==> src/rtl/aes_pkg.sv <==
// Shared AES key-schedule types, constants and the GF(2^8) doubling helper.
// Configuration macro AES_KEY_CACHE_EN (key replay store) is consumed by the other files.
package aes_pkg;

  typedef logic [7:0] aes_byte;

  typedef enum logic [1:0] {
    IDLE   = 2'd0,
    VALID  = 2'd1,
    DONE   = 2'd2,
    REPLAY = 2'd3
  } ks_state_e;

  localparam int unsigned AES_NUM_RND   = 10;
  localparam aes_byte     AES_RCON_INIT = 8'h01;

  // Multiply by x in GF(2^8) modulo the AES polynomial.
  function automatic aes_byte aes_xtime(input aes_byte b);
    return {b[6:0], 1'b0} ^ (b[7] ? 8'h1B : 8'h00);
  endfunction

endpackage

==> src/rtl/aes_key_sched_ctrl_store.sv <==
// Round-key register file for replay: one write port, one combinational read port.
// Only instantiated when AES_KEY_CACHE_EN is defined.
module aes_key_store #(
  parameter int unsigned DEPTH = 10,
  parameter int unsigned AW    = 4
) (
  input  logic          clk,
  input  logic          we,
  input  logic [AW-1:0] waddr,
  input  logic [127:0]  wdata,
  input  logic [AW-1:0] raddr,
  output logic [127:0]  rdata
);

  logic [127:0] mem_q [DEPTH];

  always_ff @(posedge clk) begin
    if (we) mem_q[waddr] <= wdata;
  end

  assign rdata = mem_q[raddr];

endmodule

==> src/rtl/aes_key_sched_ctrl.sv <==
// AES-128 key-expansion sequencer: drives aes_key_gen and streams round keys over valid/ready.
// Define AES_KEY_CACHE_EN to add the round-key store and the replay_i port.
module aes_key_sched_ctrl
  import aes_pkg::*;
#(
  parameter int unsigned NUM_RND   = AES_NUM_RND,
  parameter logic [7:0]  RCON_INIT = AES_RCON_INIT
) (
  input  logic         clk,
  input  logic         nrst,
  input  logic         start_i,
  input  logic         abort_i,
`ifdef AES_KEY_CACHE_EN
  input  logic         replay_i,
`endif
  output logic         ready_o,
  output logic         busy_o,
  output logic         done_o,
  output logic         kg_en_o,
  output logic         kg_gen_key_o,
  output logic         kg_next_rnd_o,
  output logic [7:0]   kg_rcon_o,
  input  logic [127:0] kg_key_i,
  output logic         rk_valid_o,
  input  logic         rk_ready_i,
  output logic [3:0]   rk_idx_o,
  output logic [127:0] rk_key_o
);

  localparam int unsigned RW = $clog2(NUM_RND + 1);
  localparam logic [1:0] ST_IDLE   = IDLE;
  localparam logic [1:0] ST_VALID  = VALID;
  localparam logic [1:0] ST_DONE   = DONE;
  localparam logic [1:0] ST_REPLAY = REPLAY;
  localparam logic [RW-1:0] RND_LAST = RW'(NUM_RND);
  localparam logic [RW-1:0] RND_ONE  = RW'(1);

  logic [1:0]    state_q, state_d;
  logic [RW-1:0] rnd_q, rnd_d;
  logic [7:0]    rcon_q, rcon_d;
  logic [7:0]    rcon_nxt;

  assign rcon_nxt = aes_xtime(rcon_q);

`ifdef AES_KEY_CACHE_EN
  logic         store_vld_q, store_vld_d;
  logic         st_we;
  logic [127:0] st_rdata;

  aes_key_store #(.DEPTH(NUM_RND), .AW(RW)) u_store (
    .clk   (clk),
    .we    (st_we),
    .waddr (rnd_q - RND_ONE),
    .wdata (kg_key_i),
    .raddr (rnd_q - RND_ONE),
    .rdata (st_rdata)
  );
`endif

  always_comb begin
    state_d       = state_q;
    rnd_d         = rnd_q;
    rcon_d        = rcon_q;
    ready_o       = 1'b0;
    busy_o        = 1'b0;
    done_o        = 1'b0;
    kg_en_o       = 1'b0;
    kg_next_rnd_o = 1'b0;
    kg_rcon_o     = 8'h00;
    rk_valid_o    = 1'b0;
`ifdef AES_KEY_CACHE_EN
    store_vld_d   = store_vld_q;
    st_we         = 1'b0;
`endif
    case (state_q)
      ST_IDLE: begin
        ready_o = 1'b1;
        if (start_i && !abort_i) begin
          kg_en_o   = 1'b1;
          kg_rcon_o = RCON_INIT;
          state_d   = ST_VALID;
          rnd_d     = RND_ONE;
          rcon_d    = RCON_INIT;
`ifdef AES_KEY_CACHE_EN
          store_vld_d = 1'b0;
        end else if (replay_i && store_vld_q && !abort_i) begin
          state_d = ST_REPLAY;
          rnd_d   = RND_ONE;
`endif
        end
      end
      ST_VALID: begin
        busy_o     = 1'b1;
        rk_valid_o = 1'b1;
        if (rk_ready_i && !abort_i) begin
`ifdef AES_KEY_CACHE_EN
          st_we = 1'b1;
`endif
          if (rnd_q < RND_LAST) begin
            // Issue the next round now so its key lands on the following cycle.
            kg_en_o       = 1'b1;
            kg_next_rnd_o = 1'b1;
            kg_rcon_o     = rcon_nxt;
            rcon_d        = rcon_nxt;
            rnd_d         = rnd_q + RND_ONE;
          end else begin
            state_d = ST_DONE;
`ifdef AES_KEY_CACHE_EN
            store_vld_d = 1'b1;
`endif
          end
        end
      end
      ST_DONE: begin
        done_o  = 1'b1;
        state_d = ST_IDLE;
        rnd_d   = '0;
        rcon_d  = RCON_INIT;
      end
`ifdef AES_KEY_CACHE_EN
      ST_REPLAY: begin
        busy_o     = 1'b1;
        rk_valid_o = 1'b1;
        if (rk_ready_i && !abort_i) begin
          if (rnd_q < RND_LAST) rnd_d = rnd_q + RND_ONE;
          else                  state_d = ST_DONE;
        end
      end
`endif
      default: state_d = ST_IDLE;
    endcase

    if (abort_i) begin
      state_d = ST_IDLE;
      rnd_d   = '0;
      rcon_d  = RCON_INIT;
`ifdef AES_KEY_CACHE_EN
      store_vld_d = 1'b0;
`endif
    end
  end

  assign kg_gen_key_o = kg_en_o;
  assign rk_idx_o     = rk_valid_o ? 4'(rnd_q) : 4'd0;

`ifdef AES_KEY_CACHE_EN
  assign rk_key_o = (state_q == ST_REPLAY) ? st_rdata : kg_key_i;
`else
  assign rk_key_o = kg_key_i;
`endif

  always_ff @(posedge clk or negedge nrst) begin
    if (!nrst) begin
      state_q <= ST_IDLE;
      rnd_q   <= '0;
      rcon_q  <= RCON_INIT;
    end else begin
      state_q <= state_d;
      rnd_q   <= rnd_d;
      rcon_q  <= rcon_d;
    end
  end

`ifdef AES_KEY_CACHE_EN
  always_ff @(posedge clk or negedge nrst) begin
    if (!nrst) store_vld_q <= 1'b0;
    else       store_vld_q <= store_vld_d;
  end
`endif

endmodule

==> config.mk <==
export PLATFORM = asap7
export DESIGN_NAME = aes_key_sched_ctrl
export DESIGN_NICKNAME = d
export VERILOG_FILES = /design/src/rtl/aes_pkg.sv /design/src/rtl/aes_key_sched_ctrl_store.sv /design/src/rtl/aes_key_sched_ctrl.sv
export SDC_FILE = /design/constraint.sdc
export NUM_CORES = 1
export LEC_CHECK = 0
export ABC_CLOCK_PERIOD_IN_PS = 439
export CORE_AREA = 1 1 8.6 8.8
export CORNER = TC
export CTS_CLUSTER_DIAMETER = 30
export DETAILED_ROUTE_END_ITERATION = 16
export DIE_AREA = 0 0 9.6 9.8
export DONT_BUFFER_PORTS = 1
export GPL_ROUTABILITY_DRIVEN = 0
export PLACE_DENSITY_LB_ADDON = 0.2
export SYNTH_ARGS = -nofsm -noshare
export SYNTH_HDL_FRONTEND = slang
export SYNTH_SLANG_ARGS = --single-unit
==> constraint.sdc <==
# times in ps, capacitances in fF
create_clock -name clk -period 439 [get_ports clk]
set_clock_uncertainty 15 [all_clocks]
set_input_delay 43.9 -clock clk [delete_from_list [all_inputs] [get_ports clk]]
set_output_delay 43.9 -clock clk [all_outputs]
set_load 2 [all_outputs]
==> out/qor.yml, run 1 <==
grt_max_degree: 15
row_count: 28
place_ws_ps: 147
p_per_area_mw_per_mm2: 4190
critical_path.top_delay_family: "simple AND/OR/NAND/NOR gates"
die_y_um: 9.80
cts_setup_buffers: 0
syn_inst: 221
synthDistinctLibCells: 28
worstMarginPinSlew_ps: 80.7
synthTopCellsByArea: "BUFx2 (43%), DFFASRHQNx1 (24%), AND2x4 (4.6%)"
core_area_um2: 57.2
routedWlPerCell_um: 2.37
hpwl_um: 301
cts_tree: "done"
synth_comb_area_leader: "buffers and inverters"
p_seq_share_pct: 38.5
status: "finished clean"
die_w_um: 9.60
clk_path_buf_depth: 2
timing.final.crit_share_pct: 78.6
cts_resized: 0
fin_cells: 167
async_reset_ff_share_pct: 100
irDropWorstVdd_v: 0.000745
clkPwrFrac_pct: 42.1
cap_violations: 0
power.net_switching_mw: 0.0224
cts-root-buf: "BUFx2"
worstSetupPathDepth: 4
setup_viol: 0
reg2reg_to: "rnd_q[2]$_DFFE_PN0P_"
yosys.area.top_type: "BUFx2"
ys_warn_count: 1
worst_r2r_path_depth: 5
synth_compound_area_share_pct: 10.8
grt-ovfl-total: 0
fmax_mhz: 2900
worst_r2r_startpoint: "rnd_q[3]$_DFFE_PN0P_"
grt_pass1_wl_um: 576
finalSetupTns_ps: 0
yosys.area_share.simple_pct: 15.6
antenna_left: 0
path_cells: "AOI21x1 -> OR5x2 -> INVx6 -> AND2x4"
crit_buf_inv: 1
synth_top_flop_cell: "DFFASRHQNx1"
p_leak_nw: 11.2
slowest_stage: "DFFASRHQNx1"
switching_share_pct: 34.5
p_comb_share_pct: 19.4
yosys.area.top_type_share_pct: 43.3
reg2reg_setup_slack_ps: 146
ys_seq_elements: 14
yosysSeqAreaShare_pct: 23.9
avgSynthCellArea_um2: 0.101
routed_wl_um: 395
fillers: 284
h-tree-depth: 1
dr.pass1.iters: 3
slew_headroom_pct: 74.8
netlist_area_um2: 22.2
first_global_vias: 1053
portBuffers: 0
multiInputGateArea_um2: 6.34
setup_ws_ps: 93.8
startpoint_type: "register"
crit_required_ps: 380
floorplan.initialDensity_pct: 38.9
netlist_top_cells_count: "BUFx2 (132), DFFASRHQNx1 (14), INVx1 (14)"
synth_most_common_cell: "BUFx2"
cts_buffers: 3
dp.cells: 157
synth-xor-area-share_pct: 2.17
hold_class: "in2async"
arrival_ps: 286
drtIter0Drc: 19
maxSlewViolCount: 0
drc: 0
min_period_ps: 345
dr_total_vias: 1125
area_delta_synth_final_pct: -30.2
synthAdderAreaFrac_pct: 0
diodes: 0
grt_usage_pct: 5.10
hold_buffers: 6
drive_gt1_share_pct: 35.1
regArea_um2: 5.31
intPower_mw: 0.0425
die_area_um2: 94.1
nets: 245
path_clk_slew_ps: 28
max_stage_delay_ps: 84
io_pins: 280
critical_path_class: "reg2out"
cp_max_fo: 10
cts_sinks: 14
routed_via_density: 6.74
clock_latency_ps: 43
rsz0062_at_grt: "no"
critPathCaptureType: "primary output"
hold_viol: 0
worst max-delay path by stage:
stage / start / endpoint / slack, ps
4_1_cts: rnd_q[3]$_DFFE_PN0P_ / kg_rcon_o[5] / 93
5_1_grt: rnd_q[3]$_DFFE_PN0P_ / kg_rcon_o[2] / 85
3_5_place_dp: rnd_q[3]$_DFFE_PN0P_ / kg_rcon_o[5] / 147
3_3_place_gp: rnd_q[3]$_DFFE_PN0P_ / kg_rcon_o[5] / 151
2_1_floorplan: rnd_q[3]$_DFFE_PN0P_ / kg_gen_key_o / 150
6_report: rnd_q[3]$_DFFE_PN0P_ / kg_rcon_o[2] / 94
per-stage QoR:
step	hold slack [ps]	cell area, µm²	util [%]	power, mW
6_report	1.76	15.5	27.1	0.0650
5_1_grt	2.49	15.5	27.1	0.0679
4_1_cts	1.63	15.5	27.1	0.0660
3_5_place_dp	5.87	14.7	25.7	0.0367
3_3_place_gp	4.49	14.7	25.7	0.0368
2_1_floorplan	2.23	22.8	-	0.0655
sequential cells by signal, indices dropped and copies added (netlist names):
name	count
state_q	2
rnd_q	4
rcon_q	8
layout by cell type, fill, tap and decap left out, drive strengths merged, types with 2 or more instances in the layout:
master	n
BUF	10
OR5	2
AOI21	2
AND3	7
DFFASRHQN	14
AO21	9
OR3	2
XOR2	3
NAND2	5
OA21	3
NOR2	4
INV	16
AND2	10
TIEHI	14
OAI21	3
metal layers:
| layer | wire length [µm] | track usage [%] | share of wire, % |
|---|---|---|---|
| M2 | 112 | 8.44 | 28 |
| M3 | 148 | 7.86 | 37 |
| M4 | 41 | 1.61 | 10 |
| M5 | 75 | 5.75 | 19 |
| M6 | 18 | 3.70 | 4.6 |
| M7 | 0 | 0 | 0 |
area by class of cell:
cell class                      count  share of cell area, %
Tap cell                           56                   10.5
Sequential cell                    14                   34.2
Clock buffer                        4                   2.54
Inverter                           16                   5.08
Multi-Input combinational cell     57                   40.9
Timing Repair Buffer                6                   2.82
Tie cell                           14                   3.95
cell families after synthesis:
| family | after synthesis |
|---|---|
| buffers and inverters | 149 |
| and+or+nand+nor | 33 |
| AOI/OAI and AO/OA | 21 |
| DFF | 14 |
| xor gates and xnor gates | 3 |
| other | 1 |
power by group through the flow:
stage	Clock, mW	Sequential (mW)	Combinational (mW)
global route	0.0294	0.0251	0.0134
CTS	0.0282	0.0250	0.0127
global placement	0	0.0258	0.0110
floorplan	0	0.0256	0.0400
finish	0.0274	0.0250	0.0126
detailed placement	0	0.0258	0.0109
(Power assumes the default switching activity.)
==> inputs of run 2 (changes only) <==
--- a/config.mk
+++ b/config.mk
@@ -5,7 +5,7 @@
 export SDC_FILE = /design/constraint.sdc
 export NUM_CORES = 1
 export LEC_CHECK = 0
-export ABC_CLOCK_PERIOD_IN_PS = 439
+export ABC_CLOCK_PERIOD_IN_PS = 324
 export CORE_AREA = 1 1 8.6 8.8
 export CORNER = TC
 export CTS_CLUSTER_DIAMETER = 30
==> constraint.sdc (replaced) <==
# times in ps, capacitances in fF
create_clock -name clk -period 324 [get_ports clk]
set_clock_uncertainty 15 [all_clocks]
set_input_delay 32.4 -clock clk [delete_from_list [all_inputs] [get_ports clk]]
set_output_delay 32.4 -clock clk [all_outputs]
set_load 2 [all_outputs]
==> out/qor.yml, run 2 (synthesized netlist as in run 1, its figures left out) <==
status: "finished clean"
drive_gt1_share_pct: 39.5
mostFrequentLayoutCells: "INVx1 (14), DFFASRHQNx1 (14), TIEHIx1 (14)"
routed_wl_um: 401
grt-ovfl-total: 0
finalSetupTns_ps: 0
p_per_area_mw_per_mm2: 5540
setup_viol: 0
cp_max_fo: 10
grt_usage_pct: 5.26
nets: 253
largest_registers: "rcon_q x8, rnd_q x4, state_q x2"
die_w_um: 9.60
cts_tree: "done"
path_clk_slew_ps: 28
critPathLaunch: "rnd_q[1]$_DFFE_PN0P_"
die_y_um: 9.80
hold_class: "in2reg"
maxSlewViolCount: 0
first_global_vias: 1105
routedWlPerCell_um: 2.29
min_from: "rk_ready_i"
clock_latency_ps: 43
floorplan.initialDensity_pct: 38.9
path_cells: "AOI21x1 -> OR5x2 -> INVx6 -> AND2x4"
timing.final.crit_share_pct: 95.9
crit_buf_inv: 1
area_delta_synth_final_pct: -27.3
hpwl_um: 301
arrival_ps: 263
worstMarginPinSlew_ps: 65.7
cts-root-buf: "BUFx2"
cts_sinks: 14
critical_path.top_delay_family: "simple AND/OR/NAND/NOR gates"
worst_r2r_startpoint: "rnd_q[1]$_DFFE_PN0P_"
crit_required_ps: 277
diodes: 0
drtIter0Drc: 18
grt_pass1_wl_um: 584
routed_via_density: 6.46
largest_reg_flops: 8
clk_path_buf_depth: 2
grt_max_degree: 14
p_leak_nw: 12.3
slowest_stage: "OR5x2"
h-tree-depth: 1
cap_violations: 0
io_pins: 280
min_period_ps: 311
slew_headroom_pct: 79.5
portBuffers: 0
rsz0062_at_grt: "no"
startpoint_type: "register"
max_stage_delay_ps: 76
critical_path_class: "reg2out"
dr.pass1.iters: 2
irDropWorstVdd_v: 0.00153
critPathCaptureType: "primary output"
drc: 0
fmax_mhz: 3220
dr_total_vias: 1131
setup_ws_ps: 13.3
core_area_um2: 57.2
cts_buffers: 3
antenna_left: 0
die_area_um2: 94.1
row_count: 28
hold_viol: 0
place_ws_ps: 55.0
top_register: "rcon_q"
-- run 2: cell types whose count changed in the layout (fill, tap and decap cells not counted), sizes merged --
cell / before / now
BUF: 10 / 18
-- run 2: worst paths after layout --
kind / endpoint / slack (ps) / depth (start not counted)
setup / recovery: kg_rcon_o[5] / 13 / 4
hold / removal: rnd_q[0]$_DFFE_PN0P_ / 3 / 3
setup reg to reg: rnd_q[2]$_DFFE_PN0P_ / 53 / 5
hold reg to reg: rcon_q[0]$_DFFE_PN1P_ / 44 / 1
max in group asynchronous: rcon_q[3]$_DFFE_PN0P_ / 232 / 5
min in group asynchronous: rcon_q[0]$_DFFE_PN1P_ / 7 / 4
-- run 2: area by class of cell --
class                   instances  area, µm²
inverters                      16      0.787
well taps                      56       1.63
fillers                       282       41.0
clock buffers                   4      0.394
tie cells                      14      0.612
repair buffers                 14       1.08
multi-input cells              57       6.34
flip-flops and latches         14       5.31
-- run 2: what timing repair did --
item	CTS	global route
endpoints found under the hold margin	19	0
hold buffers	10	0
setup buffers	0	0
resized for setup	0	0
-- run 2: tightest hold or removal path, stage by stage --
cell and delay [ps]:
NAND2x1 9, OA21x2 27, OAI22x1 10
-- run 2: layer usage --
layer  GRT usage (%)  share of wire [%]  wire, µm  vias up
M1                 -                  -         -      340
M2              8.94                 30       119      473
M3              8.02                 36       145       99
M4              1.83                 11        44      155
M5              5.66                 18        73       64
M6              3.70                4.5        18        0
M7                 0                  0         0        -
-- run 2: stage by stage --
stage	total power [mW]	hold slack [ps]	cells	util (%)	area (µm²)
5_1_grt	0.0927	1.65	175	28.3	16.2
6_report	0.0894	2.71	175	28.3	16.2
2_1_floorplan	0.0888	-9.27	234	-	22.8
3_3_place_gp	0.0498	-6.48	161	26.3	15.0
3_5_place_dp	0.0498	-6.39	161	26.3	15.0
4_1_cts	0.0900	1.27	175	28.3	16.2
-- run 2: power by group --
group	switching, mW	internal, mW
logic	0.0114	0.00667
clock network	0.0178	0.0198
registers	0.00182	0.0319
total	0.0310	0.0584
==> inputs of run 3 (changes only) <==
--- a/config.mk
+++ b/config.mk
@@ -6,12 +6,12 @@
 export NUM_CORES = 1
 export LEC_CHECK = 0
 export ABC_CLOCK_PERIOD_IN_PS = 324
-export CORE_AREA = 1 1 8.6 8.8
+export BUFFER_PORTS_ARGS = -buffer_cell BUFx4_ASAP7_75t_R
+export CORE_AREA = 1 1 9.6 9.8
 export CORNER = TC
 export CTS_CLUSTER_DIAMETER = 30
 export DETAILED_ROUTE_END_ITERATION = 16
-export DIE_AREA = 0 0 9.6 9.8
-export DONT_BUFFER_PORTS = 1
+export DIE_AREA = 0 0 10.6 10.8
 export GPL_ROUTABILITY_DRIVEN = 0
 export PLACE_DENSITY_LB_ADDON = 0.2
 export SYNTH_ARGS = -nofsm -noshare
==> out/qor.yml, run 3 (synthesized netlist as in run 1, its figures left out) <==
dp.cells: 192
critPathCaptureType: "primary output"
drive_gt1_share_pct: 49.3
hold_end: "state_q[0]$_DFFE_PN0P_"
largest_reg_flops: 8
min_period_ps: 311
path_clk_slew_ps: 25
drtIter0Drc: 24
hold_path_depth: 3
fmax_mhz: 3220
hpwl_um: 285
cts-root-buf: "BUFx2"
dr_total_vias: 1210
status: "finished clean"
area_delta_synth_final_pct: -14.8
drc: 0
grt_max_degree: 15
row_count: 32
portBuffers: 23
crit_required_ps: 277
critPathLaunch: "rnd_q[2]$_DFFE_PN0P_"
slew_headroom_pct: 78.3
fin_cells: 206
cts_tree: "done"
diodes: 0
antenna_left: 0
cts_sinks: 14
grt_usage_pct: 3.91
routed_via_density: 5.87
first_global_vias: 1160
regArea_um2: 5.31
cap_violations: 0
h-tree-depth: 1
arrival_ps: 263
maxSlewViolCount: 0
fin_area_um2: 18.9
rsz0062_at_grt: "no"
finalSetupTns_ps: 0
top_register: "rcon_q"
routedWlPerCell_um: 1.80
die_y_um: 10.8
hold_class: "in2reg"
final_common_cell: "BUFx4"
io_pins: 280
mostFrequentLayoutCells: "BUFx4 (15), INVx1 (14), DFFASRHQNx1 (14), TIEHIx1 (14), BUFx3 (10)"
floorplan.initialDensity_pct: 30.1
timing.final.crit_share_pct: 95.9
multiInputGateArea_um2: 6.34
irDropWorstVdd_v: 0.00120
reg2reg_to: "rnd_q[2]$_DFFE_PN0P_"
critical_path_class: "reg2out"
timing.hold.ws_ps: 8.34
p_leak_nw: 17.4
p_per_area_mw_per_mm2: 4920
worst_r2r_startpoint: "rnd_q[2]$_DFFE_PN0P_"
clk_path_buf_depth: 2
worstMarginPinSlew_ps: 69.4
clock_latency_ps: 42
setup_viol: 0
worst_r2r_path_depth: 6
grt-ovfl-total: 0
nets: 276
core_area_um2: 73.7
dr.pass1.iters: 2
hold_viol: 0
cp_max_fo: 4
grt_pass1_wl_um: 564
routed_wl_um: 371
die_area_um2: 114
fillers: 336
place_area_um2: 17.6
min_from: "abort_i"
startpoint_type: "register"
reg2reg_setup_slack_ps: 48
cts_buffers: 3
largest_registers: "rcon_q x8, rnd_q x4, state_q x2"
die_w_um: 10.6
run 3: cell count changes in the layout (fill, tap and decap cells not counted), sizes merged:
cell  previous run  this run
BUF             18        41
run 3: routing by layer:
| metal | GRT usage, % | up-vias | wire, µm |
|---|---|---|---|
| M1 | - | 386 | - |
| M6 | 3.24 | 0 | 24 |
| M4 | 2.07 | 158 | 46 |
| M2 | 6.47 | 505 | 107 |
| M3 | 6.73 | 89 | 141 |
| M7 | 0 | - | 0 |
| M5 | 2.34 | 72 | 51 |
run 3: final cells by class:
class / instances / share of cell area (%)
clock buffers: 4 / 2.08
inverters: 16 / 4.16
multi-input cells: 57 / 33.5
flip-flops and latches: 14 / 28.0
well taps: 64 / 9.85
tie cells: 14 / 3.23
repair buffers: 37 / 19.2
run 3: worst max-delay path, stage by stage (launching register included):
cell,delay [ps]
DFFASRHQNx1,67
AOI21x1,18
OR5x2,72
BUFx3,27
OAI21x1,13
BUFx4f,23
run 3: worst max path at each step:
stage | end | cells past startpoint
finish | kg_rcon_o[0] | 5
global route | kg_rcon_o[6] | 5
CTS | kg_rcon_o[6] | 4
detailed placement | kg_rcon_o[2] | 5
floorplan | kg_gen_key_o | 4
global placement | kg_rcon_o[2] | 5
run 3: repair_timing:
action                                  CTS  global route
gates resized for setup                   0             8
pin swaps                                 2             1
setup buffers                             3             3
hold buffers                              4             0
endpoints found under the hold margin    16             0
endpoints found under the setup margin    7             7
run 3: power by group:
part           internal, mW  total, mW  switching [mW]
clock network        0.0198     0.0362          0.0164
logic                0.0109     0.0238          0.0128
registers            0.0319     0.0332         0.00133
run 3: per-stage QoR:
| step | total power, mW | util [%] | setup WS [ps] |
|---|---|---|---|
| after global placement | 0.0565 | 23.9 | 49.0 |
| final | 0.0932 | 25.7 | 13.4 |
| after global routing | 0.0976 | 25.7 | 4.27 |
| after CTS | 0.0944 | 25.2 | 2.48 |
| after detailed placement | 0.0564 | 23.9 | 46.1 |
| after floorplan | 0.0888 | - | 46.5 |
